### src/rtl/pes_rca_acc_if.sv
// Handshake bundle between the ripple-carry adder stage, the accumulator and its consumer.
// The master modport belongs to the side that drives samples and consumes results.
interface pes_rca_acc_if #(
    parameter int ACC_W = 8
);
    logic             start;
    logic [3:0]       S;
    logic             Cout;
    logic             in_valid;
    logic             in_ready;
    logic [ACC_W-1:0] acc_out;
    logic             ovf;
    logic             out_valid;
    logic             out_ready;
    logic             busy;

    modport master (
        output start, S, Cout, in_valid, out_ready,
        input  in_ready, acc_out, ovf, out_valid, busy
    );

    modport slave (
        input  start, S, Cout, in_valid, out_ready,
        output in_ready, acc_out, ovf, out_valid, busy
    );
endinterface

### src/rtl/pes_rca_acc.sv
// Accumulates NSAMP {Cout,S} results from a 4-bit ripple-carry adder into a wrapping
// ACC_W-bit sum with a sticky carry-out flag, then holds the result until consumed.
module pes_rca_acc #(
    parameter int NSAMP = 4,
    parameter int ACC_W = 8
) (
    input  logic               clk,
    input  logic               rst_n,
    pes_rca_acc_if.slave       bus
);
    typedef enum logic [1:0] {
        IDLE  = 2'd0,
        ACCUM = 2'd1,
        DONE  = 2'd2
    } state_t;

    state_t           state_q, state_nxt;
    logic [ACC_W-1:0] acc_q, acc_nxt;
    logic             ovf_q, ovf_nxt;
    logic [7:0]       cnt_q, cnt_nxt;
    logic [ACC_W:0]   sum_w;

    // The extra top bit of the result is the carry out of the accumulator.
    function automatic logic [ACC_W:0] add_operand(input logic [ACC_W-1:0] acc,
                                                   input logic [4:0]       op);
        return {1'b0, acc} + {{(ACC_W-4){1'b0}}, op};
    endfunction

    assign sum_w = add_operand(acc_q, {bus.Cout, bus.S});

    always_ff @(posedge clk or negedge rst_n) begin
        if (!rst_n) begin
            state_q <= IDLE;
            acc_q   <= '0;
            ovf_q   <= 1'b0;
            cnt_q   <= '0;
        end else begin
            state_q <= state_nxt;
            acc_q   <= acc_nxt;
            ovf_q   <= ovf_nxt;
            cnt_q   <= cnt_nxt;
        end
    end

    always_comb begin
        state_nxt = state_q;
        acc_nxt   = acc_q;
        ovf_nxt   = ovf_q;
        cnt_nxt   = cnt_q;
        unique case (state_q)
            IDLE: begin
                if (bus.start) begin
                    acc_nxt   = '0;
                    ovf_nxt   = 1'b0;
                    cnt_nxt   = '0;
                    state_nxt = ACCUM;
                end
            end
            ACCUM: begin
                if (bus.in_valid) begin
                    acc_nxt = sum_w[ACC_W-1:0];
                    ovf_nxt = ovf_q | sum_w[ACC_W];
                    cnt_nxt = cnt_q + 8'd1;
                    if (cnt_q == 8'(NSAMP - 1))
                        state_nxt = DONE;
                end
            end
            DONE: begin
                if (bus.out_ready)
                    state_nxt = IDLE;
            end
            default: state_nxt = IDLE;
        endcase
    end

    // Handshake outputs decode straight from the state so reset clears them without a clock.
    assign bus.in_ready  = (state_q == ACCUM);
    assign bus.out_valid = (state_q == DONE);
    assign bus.busy      = (state_q != IDLE);
    assign bus.acc_out   = acc_q;
    assign bus.ovf       = ovf_q;
endmodule

### src/flat_wrapper.sv
// flat-port wrapper written by rule: the top's interface ports become plain ports
module pes_rca_acc_flat 
#(
    parameter int NSAMP = 4,
    parameter int ACC_W = 8
)
  (clk, rst_n, bus_start, bus_S, bus_Cout, bus_in_valid, bus_out_ready, bus_in_ready, bus_acc_out, bus_ovf, bus_out_valid, bus_busy);
  pes_rca_acc_if #(.ACC_W(ACC_W)) bus_i ();
  input  logic clk;
  input  logic rst_n;
  input wire logic [$bits(bus_i.start)-1:0] bus_start;
  input wire logic [$bits(bus_i.S)-1:0] bus_S;
  input wire logic [$bits(bus_i.Cout)-1:0] bus_Cout;
  input wire logic [$bits(bus_i.in_valid)-1:0] bus_in_valid;
  input wire logic [$bits(bus_i.out_ready)-1:0] bus_out_ready;
  output wire logic [$bits(bus_i.in_ready)-1:0] bus_in_ready;
  output wire logic [$bits(bus_i.acc_out)-1:0] bus_acc_out;
  output wire logic [$bits(bus_i.ovf)-1:0] bus_ovf;
  output wire logic [$bits(bus_i.out_valid)-1:0] bus_out_valid;
  output wire logic [$bits(bus_i.busy)-1:0] bus_busy;
  assign bus_i.start = bus_start;
  assign bus_i.S = bus_S;
  assign bus_i.Cout = bus_Cout;
  assign bus_i.in_valid = bus_in_valid;
  assign bus_i.out_ready = bus_out_ready;
  assign bus_in_ready = bus_i.in_ready;
  assign bus_acc_out = bus_i.acc_out;
  assign bus_ovf = bus_i.ovf;
  assign bus_out_valid = bus_i.out_valid;
  assign bus_busy = bus_i.busy;
  pes_rca_acc #(.NSAMP(NSAMP), .ACC_W(ACC_W)) u_core (.clk(clk), .rst_n(rst_n), .bus(bus_i));
endmodule
### config.mk
export PLATFORM = ihp-sg13g2
export DESIGN_NAME = pes_rca_acc_flat
export DESIGN_NICKNAME = d
export VERILOG_FILES = /design/src/rtl/pes_rca_acc_if.sv /design/src/rtl/pes_rca_acc.sv /design/src/flat_wrapper.sv
export SDC_FILE = /design/constraint.sdc
export NUM_CORES = 1
export LEC_CHECK = 0
export ABC_AREA = 0
export BUFFER_PORTS_ARGS = -buffer_cell sg13g2_buf_2
export CORE_AREA = 18 18 81 84
export DETAILED_ROUTE_END_ITERATION = 16
export DIE_AREA = 0 0 99 102
export GPL_TIMING_DRIVEN = 0
export PLACE_DENSITY = 0.74
export SYNTH_ARGS = -nofsm -noshare
export SYNTH_HDL_FRONTEND = slang
export SYNTH_SLANG_ARGS = --single-unit
### constraint.sdc
create_clock -name clk -period 1.3 [get_ports clk]
set_clock_uncertainty 0.1 [all_clocks]
set_input_delay 0.065 -clock clk [delete_from_list [all_inputs] [get_ports clk]]
set_output_delay 0.065 -clock clk [all_outputs]
set_load 0.02 [all_outputs]
== Word-level counts from Yosys, hierarchy flattened ==
Cells that the tools add are included.
Word-level totals
  output and inout port bits: 12
  bits in registers: 19
  word-level logic and storage cells: 32
  bits of input ports: 10
Operators by class
  bitwise operators: 1
  muxes and demuxes: 13
  reductions and logical operators: 5
  add/sub/neg operators: 2
  equal/unequal tests: 7
Operator list (count)
  $pmux W8 S2: 2
  $mux W8: 3
  $add A8 B5 Y9: 1
  $add A8 B1 Y8 const B: 1
  $eq A8 B2 Y1 const B: 1
  $mux W2: 4
  $ne A2 B2 Y1 const B: 3
  $pmux W2 S3: 1
  $reduce_and A4 Y1: 1
  $reduce_bool A2 Y1: 2
  $reduce_and A3 Y1: 1
  $eq A2 B1 Y1 const B: 1
  $eq A2 B2 Y1 const B: 1
  $logic_not A2 Y1: 1
  $mux W1: 2
  $ne A2 B1 Y1 const B: 1
  $pmux W1 S2: 1
  $or A1 B1 Y1: 1

== Logic depth before layout (Yosys ltp) ==
Gate-level depths: netlist of run 1.
  depth after elaboration: 4
  depth in mapped cells: 6
  gate-level depth less buffers: 6

== Least setup slack after synthesis of run 1 ==
OpenSTA, ideal clock, no wires.
  path kind: reg2reg
  start point: register u_core.acc_q[1], in the netlist u_core.bus.acc_out[1]
  end point: register u_core.acc_q[7], in the netlist u_core.bus.acc_out[7]
  path slack: 0.125 ns
  clock period less this slack: 1.175 ns
  data required time: 1.082 ns
  arrival: 0.957 ns
  buffers on the path: 0
  cell stages (with the launch flop): 7
  library setup time: 0.118 ns
  cells stage by stage: dfrbpq_1 -> a22oi_1 -> o21ai_1 -> a221oi_1 -> nor2_1 -> nand3_1 -> mux2_1
On the way
  cells in the longest elaborated chain, start to end: 3
RTL lines
  from (decl): RTL line pes_rca_acc.sv:18  | logic [ACC_W-1:0] acc_q, acc_nxt;
  from (signal assigned): RTL line pes_rca_acc.sv:39  | acc_q <= acc_nxt;
  $add A8 B5 Y9: RTL line pes_rca_acc.sv:26  | return {1'b0, acc} + {{(ACC_W-4){1'b0}}, op};
  $mux W8: RTL line pes_rca_acc.sv:60  | if (bus.in_valid) begin
  $pmux W8 S2: RTL line pes_rca_acc.sv:50  | unique case (state_q)
No other way between the ends. The select of a mux whose other input is x is not followed.
A chain may end at the register's enable or synchronous reset.

== Worst setup path in the final report of run 1 ==
Same ends and word-level chain as after synthesis.

==> results of run 1 <==
## flip-flops by register name (all words and copies together), names as in the netlist
name,cells
u_core.bus.acc_out,8
u_core.state_q,2
u_core.bus.ovf,1
u_core.cnt_q,8
## through the flow
stage          total power [mW]  cells  hold WS [ns]
6_report                   1.98    152        0.0204
3_5_place_dp               1.78    144         0.160
4_1_cts                    1.98    151        0.0146
3_3_place_gp               1.75    140         0.153
5_1_grt                    2.10    152        0.0111
2_1_floorplan              1.56    119        0.0620
## cells by family after synthesis
| kind of cell | after synthesis | synth area share [%] |
|---|---|---|
| compound gates | 19 | 10.1 |
| flops | 19 | 49.3 |
| mux | 3 | 2.88 |
| buf+inv | 9 | 2.79 |
| xor+xnor | 13 | 9.99 |
| simple gates | 56 | 25.0 |
## critical path, cell delays in order, from the launching register on
cell and delay [ns]:
dfrbpq_2 0.23, a22oi_1 0.11, o21ai_1 0.12, a221oi_1 0.12, nor2_2 0.10, nand3_1 0.15, mux2_1 0.16
## cell usage after synthesis
| library cell | instances |
|---|---|
| or3_1 | 1 |
| and4_2 | 1 |
| nand2_1 | 10 |
| nor2_2 | 1 |
| inv_1 | 7 |
| a22oi_1 | 2 |
| nand2_2 | 1 |
| nand2b_1 | 2 |
| buf_1 | 2 |
| and2_1 | 3 |
| xnor2_1 | 7 |
| nor2_1 | 24 |
| o21ai_1 | 11 |
| or2_2 | 1 |
| or2_1 | 1 |
| dfrbpq_1 | 19 |
| a21oi_1 | 3 |
| a221oi_1 | 2 |
| nor4_1 | 1 |
| nor2b_2 | 1 |
| a21o_1 | 1 |
| nor3_1 | 2 |
| nand3_1 | 4 |
| nor2b_1 | 1 |
| nand4_1 | 2 |
| mux2_1 | 3 |
| xor2_1 | 6 |
## routing by layer
metal   wire, um  global-route usage (%)
Metal2      1760                    12.0
Metal3      1470                    7.99
Metal4        18                       0
Metal5         0                       0
## cell usage in the layout (no fill, tap or decap), types with 3 or more instances in the layout
cell      count
buf_2        27
nor2_1       22
dfrbpq_1     17
o21ai_1      11
nand2_1      10
inv_1         8
xnor2_1       7
buf_1         6
xor2_1        6
nand3_1       4
and2_1        3
nor2_2        3
mux2_1        3
a21oi_1       3
## worst max path at each step
| stage | start | endpoint | slack (ns) | depth (start not counted) |
|---|---|---|---|---|
| after floorplan | u_core.bus.acc_out[1] | u_core.bus.acc_out[7] | 0.12 | 6 |
| after global placement | u_core.bus.acc_out[1] | u_core.bus.acc_out[7] | 0.08 | 6 |
| after detailed placement | u_core.bus.acc_out[1] | u_core.bus.acc_out[7] | 0.02 | 6 |
| after CTS | u_core.bus.acc_out[0] | u_core.bus.acc_out[7] | 0.02 | 6 |
| after global routing | u_core.state_q[0] | u_core.bus.acc_out[1] | 0.003 | 6 |
| final | u_core.bus.acc_out[1] | u_core.bus.acc_out[7] | 0.09 | 6 |
## layout make-up
type / count / share of cell area [%]
clock inverters: 1 / 0.248
flip-flops and latches: 19 / 42.6
repair buffers: 27 / 11.2
clock buffers: 5 / 2.07
plain buffers: 2 / 0.661
inverters: 7 / 1.74
multi-input cells: 91 / 41.6
## where the power goes
group / switching [mW] / internal [mW]
logic: 0.341 / 0.269
registers: 0.125 / 1.04
clock network: 0.123 / 0.0787
## repair_timing
action | in CTS | in global routing
setup buffers | 0 | 1
hold endpoints to repair | 1 | 0
setup endpoints to repair | 1 | 8
gates resized for setup | 1 | 3
pin swaps | 0 | 1
hold buffers | 1 | 0
==> impl_metrics.yaml, run 1 <==
run_status:
  status: "completed"
critical_path:
  cp-end-kind: "register"
  cp_data_arrival_time_ns: 1.18
  required_ns: 1.27
  critPathKind: "register to register"
  r2r_cells: 6
  rr_startpoint: "u_core.bus.acc_out[1]"
  crit_path_max_fanout: 7
  r2r-end: "u_core.bus.acc_out[7]"
  cp-start-kind: "register"
  reg2reg_slack_ns: 0.09
die:
  io_pins: 22
  rows: 17
  tap_cells: 0
  dieArea_sq_um: 10100
  die-width_um: 99
  die_h_um: 102
  start_util_pct: 47.1
  fp.coreArea_sq_um: 4010
yosys:
  syn_inst: 119
  ys_ff_latch: 19
  syn-num-nets: 129
  ys_seq_area_share_pct: 49.3
  synth_area_leader_cell: "dfrbpq_1"
  synth_area_leaders: "dfrbpq_1 (49%), nor2_1 (9.2%), xnor2_1 (5.4%)"
  ys_warn_count: 1
  netlist_area_sq_um: 1890
  synth_top_area_share_pct: 49.3
  yosys.cell_types.count: 27
  avgSynthCellArea_sq_um: 15.9
detailed_routing:
  first_pass_iters: 4
  wirelength_mm: 3.25
  drt-initial-drc-count: 53
  num_vias: 904
  drc: 0
  avgRoutedWirePerCell_um: 21.4
  ant_nets: 0
  via_per_inst: 5.95
power:
  p_leak_nw: 122
  p_per_area_nw_per_um2: 901
  ir_drop_uv: 8030
timing:
  fmax_mhz: 830
  worstMarginPinSlew_ns: 0.227
  setup_viol: 0
  maxSlewHeadroom_pct: 91.0
  fin_crit_ns: 1.21
  final_hold_viol_count: 0
  maxSlewViolCount: 0
  grt_setup_unrepaired: "false"
  final.setup.worst_slack_ns: 0.0946
  drv_fanout: 0
  fin_crit_sh_pct: 92.7
  setup_tns_ns: 0
global_routing:
  grt_pass1_wl_mm: 5.42
  antenna_found_initial: 0
  grt_start_max_net_pins: 9
  grt_overflow: 0
  grt_use_total_pct: 4.91
  grt_pass1_vias: 934
final_layout:
  fillCellCount: 231
  fin_nets: 163
  n_antenna_cell: 0
  fin_area_sq_um: 2200
  drive_gt1_share_pct: 23.7
  regArea_sq_um: 934
  fin_util_pct: 54.8
  multi_input_area_sq_um: 913
  syn2layout_area_growth_pct: 16.2
clocking:
  clock_path_buffers: 2
  clkSinkCount: 19
  clk_latency_ns: 0.19
  htree_levels: 2
  worst_setup_hold_path_clk_slew_ns: 0.05
  cts_tree: "built"
  cts-root-buf: "buf_2"
  cts-buffers-inserted: 5
hold_path:
  min-delay-path-class: "input port to register"
  hold_end: "u_core.cnt_q[0]"
  min-delay-start: "bus_in_valid"
  whs_path_depth: 3
place:
  detailed_place_hpwl_mm: 2.52
  numPortBuffers: 21
  place_congestion: 0.502
  placed_area_sq_um: 2110
  preCtsSetupSlack_ns: 0.0196
flow_run:
  cap_violations: 0
No activity file was read; power rests on OpenSTA's default activity.
==> run 2, diff against run 1 <==
--- a/config.mk
+++ b/config.mk
@@ -8,9 +8,9 @@
 export ABC_AREA = 0
 export BUFFER_PORTS_ARGS = -buffer_cell sg13g2_buf_2
 export CORE_AREA = 18 18 81 84
+export CTS_BUF_LIST = sg13g2_buf_16
 export DETAILED_ROUTE_END_ITERATION = 16
 export DIE_AREA = 0 0 99 102
-export GPL_TIMING_DRIVEN = 0
 export PLACE_DENSITY = 0.74
 export SYNTH_ARGS = -nofsm -noshare
 export SYNTH_HDL_FRONTEND = slang
==> run 2 against run 1 <==
  * Combinational power is 1% lower
  * Via count shrank 4.0%
  * Die area unchanged
  * First-iteration DRC count fell by 23%
  * Routed wire length shrank 1.3%
  * Critical endpoint is now u_core.cnt_q[7]
  * Utilization rose by 3.5 points
  * Largest power group unchanged
  * Largest cell class unchanged
  * Global-route usage is 0.15 points lower
  * Critical path type unchanged
==> impl_metrics.yaml, run 2 (synthesis gave the netlist of run 1 again) <==
timing:
  fin_crit_ns: 1.22
  final_hold_viol_count: 0
  setup_tns_ns: 0
  drv_fanout: 0
  setup_viol: 0
  maxSlewHeadroom_pct: 90.7
  fmax_mhz: 822
  final.setup.worst_slack_ns: 0.0840
  fin_crit_sh_pct: 93.5
  maxSlewViolCount: 0
  worstMarginPinSlew_ns: 0.233
die:
  dieArea_sq_um: 10100
  rows: 17
  io_pins: 22
  start_util_pct: 47.1
  die_h_um: 102
  tap_cells: 0
  fp.coreArea_sq_um: 4010
  die-width_um: 99
critical_path:
  required_ns: 1.21
  slowest_stage: "and4_2"
  critPathKind: "register to register"
  cp-end-kind: "register"
  crit_cells: 6
  crit_chain: "mux2_1, and4_2, nand4_1, nor2_2, xnor2_1, nor2_1"
  cp_num_buf_inv: 0
  cp-start-kind: "register"
  r2r_cells: 6
  crit_path_max_incr_delay_ns: 0.22
  cp_data_arrival_time_ns: 1.13
  crit_family: "simple AND/OR/NAND/NOR gates"
  crit_path_max_fanout: 5
detailed_routing:
  via_per_inst: 5.83
  ant_nets: 0
  wl_metal3_mm: 1.37
  num_vias: 868
  wirelength_mm: 3.21
  first_pass_iters: 4
  drt-metal2-wl_mm: 1.78
  drc: 0
  metal4_length_um: 53
  drt-initial-drc-count: 41
  avgRoutedWirePerCell_um: 21.5
power:
  switching_share_pct: 25.7
  switchingPower_mw: 0.647
  pwr-share-seq_pct: 46.5
  p_leak_nw: 117
  ir_drop_uv: 16500
  p_total_mw: 2.52
  internal-power_mw: 1.87
  pwr-share-clk_pct: 29.7
  p_comb_share_pct: 23.9
  p_per_area_nw_per_um2: 1080
global_routing:
  grt_overflow: 0
  grt_start_max_net_pins: 9
  antenna_found_initial: 0
  grt_pass1_wl_mm: 5.15
  grt_use_total_pct: 4.77
  grt_pass1_vias: 851
final_layout:
  mostFrequentLayoutCell: "nor2_1"
  fin_area_sq_um: 2340
  syn2layout_area_growth_pct: 23.7
  final_cell_mix: "nor2_1 (23), buf_2 (21), dfrbpq_1 (19)"
  n_antenna_cell: 0
  fin_util_pct: 58.3
  drive_gt1_share_pct: 21.5
  fin_nets: 160
clocking:
  postCtsHoldBufs: 0
  clkSinkCount: 19
  htree_levels: 2
  worst_setup_hold_path_clk_slew_ns: 0.02
  cts_tree: "built"
  clk_latency_ns: 0.13
  cts-root-buf: "buf_16"
  clock_path_buffers: 2
  cts-buffers-inserted: 5
place:
  preCtsSetupSlack_ns: 0.0684
  place_congestion: 0.498
  numPortBuffers: 21
  detailed_place_hpwl_mm: 2.49
  placed_area_sq_um: 2100
hold_path:
  whs_path_depth: 3
  min-delay-path-class: "input port to register"
flow_run:
  cap_violations: 0
run_status:
  status: "completed"
run 2: metal layers:
| metal | GRT usage, % | share of wire (%) | vias to the layer above |
|---|---|---|---|
| Metal5 | 0 | 0 | - |
| Metal4 | 0 | 1.7 | 0 |
| Metal3 | 7.32 | 43 | 8 |
| Metal2 | 12.2 | 56 | 388 |
| Metal1 | - | - | 472 |
run 2: path summary, 6_finish.rpt:
path                                        start                end  slack [ns]
worst max-delay path            u_core.state_q[0]    u_core.cnt_q[7]        0.08
worst min-delay path                bus_out_ready  u_core.state_q[1]        0.02
worst max register to register  u_core.state_q[0]    u_core.cnt_q[7]        0.08
worst min register to register     u_core.bus.ovf     u_core.bus.ovf        0.19
max in group asynchronous                   rst_n    u_core.cnt_q[4]        0.76
min in group asynchronous                   rst_n    u_core.cnt_q[6]        0.04
run 2: through the flow:
stage | hold WS [ns] | cells
global placement | 0.160 | 143
floorplan | 0.0620 | 119
global route | 0.0245 | 149
detailed placement | 0.160 | 143
finish | 0.0220 | 149
CTS | 0.0166 | 149
run 2: what timing repair did:
| item | 4_1_cts | 5_1_grt |
|---|---|---|
| hold endpoints to repair | 0 | 0 |
| resized for setup | 0 | 1 |
| setup buffers | 0 | 0 |
| setup endpoints to repair | 0 | 3 |
run 2: power groups by stage:
stage | combinational [mW] | clock (mW) | sequential [mW]
after floorplan | 0.364 | 0 | 1.20
after global placement | 0.586 | 0 | 1.17
after detailed placement | 0.606 | 0 | 1.17
after CTS | 0.607 | 0.755 | 1.17
after global routing | 0.671 | 0.779 | 1.19
final | 0.601 | 0.747 | 1.17
run 2: area by class of cell:
type                       count  area, sq um
multi-input combinational     91          909
sequential                    19          931
clock inverter                 1         5.44
clock buffer                   5          227
inverter                       7         38.1
timing repair buffer          26          227
fill                         230         1670
run 2: tightest hold or removal path: cells and delay by family:
kind / cells / cell delay, ns
AO/OA/AOI/OAI: 1 / 0.07
buffers and inverters: 1 / 0.05
AND/OR/NAND/NOR: 1 / 0.03
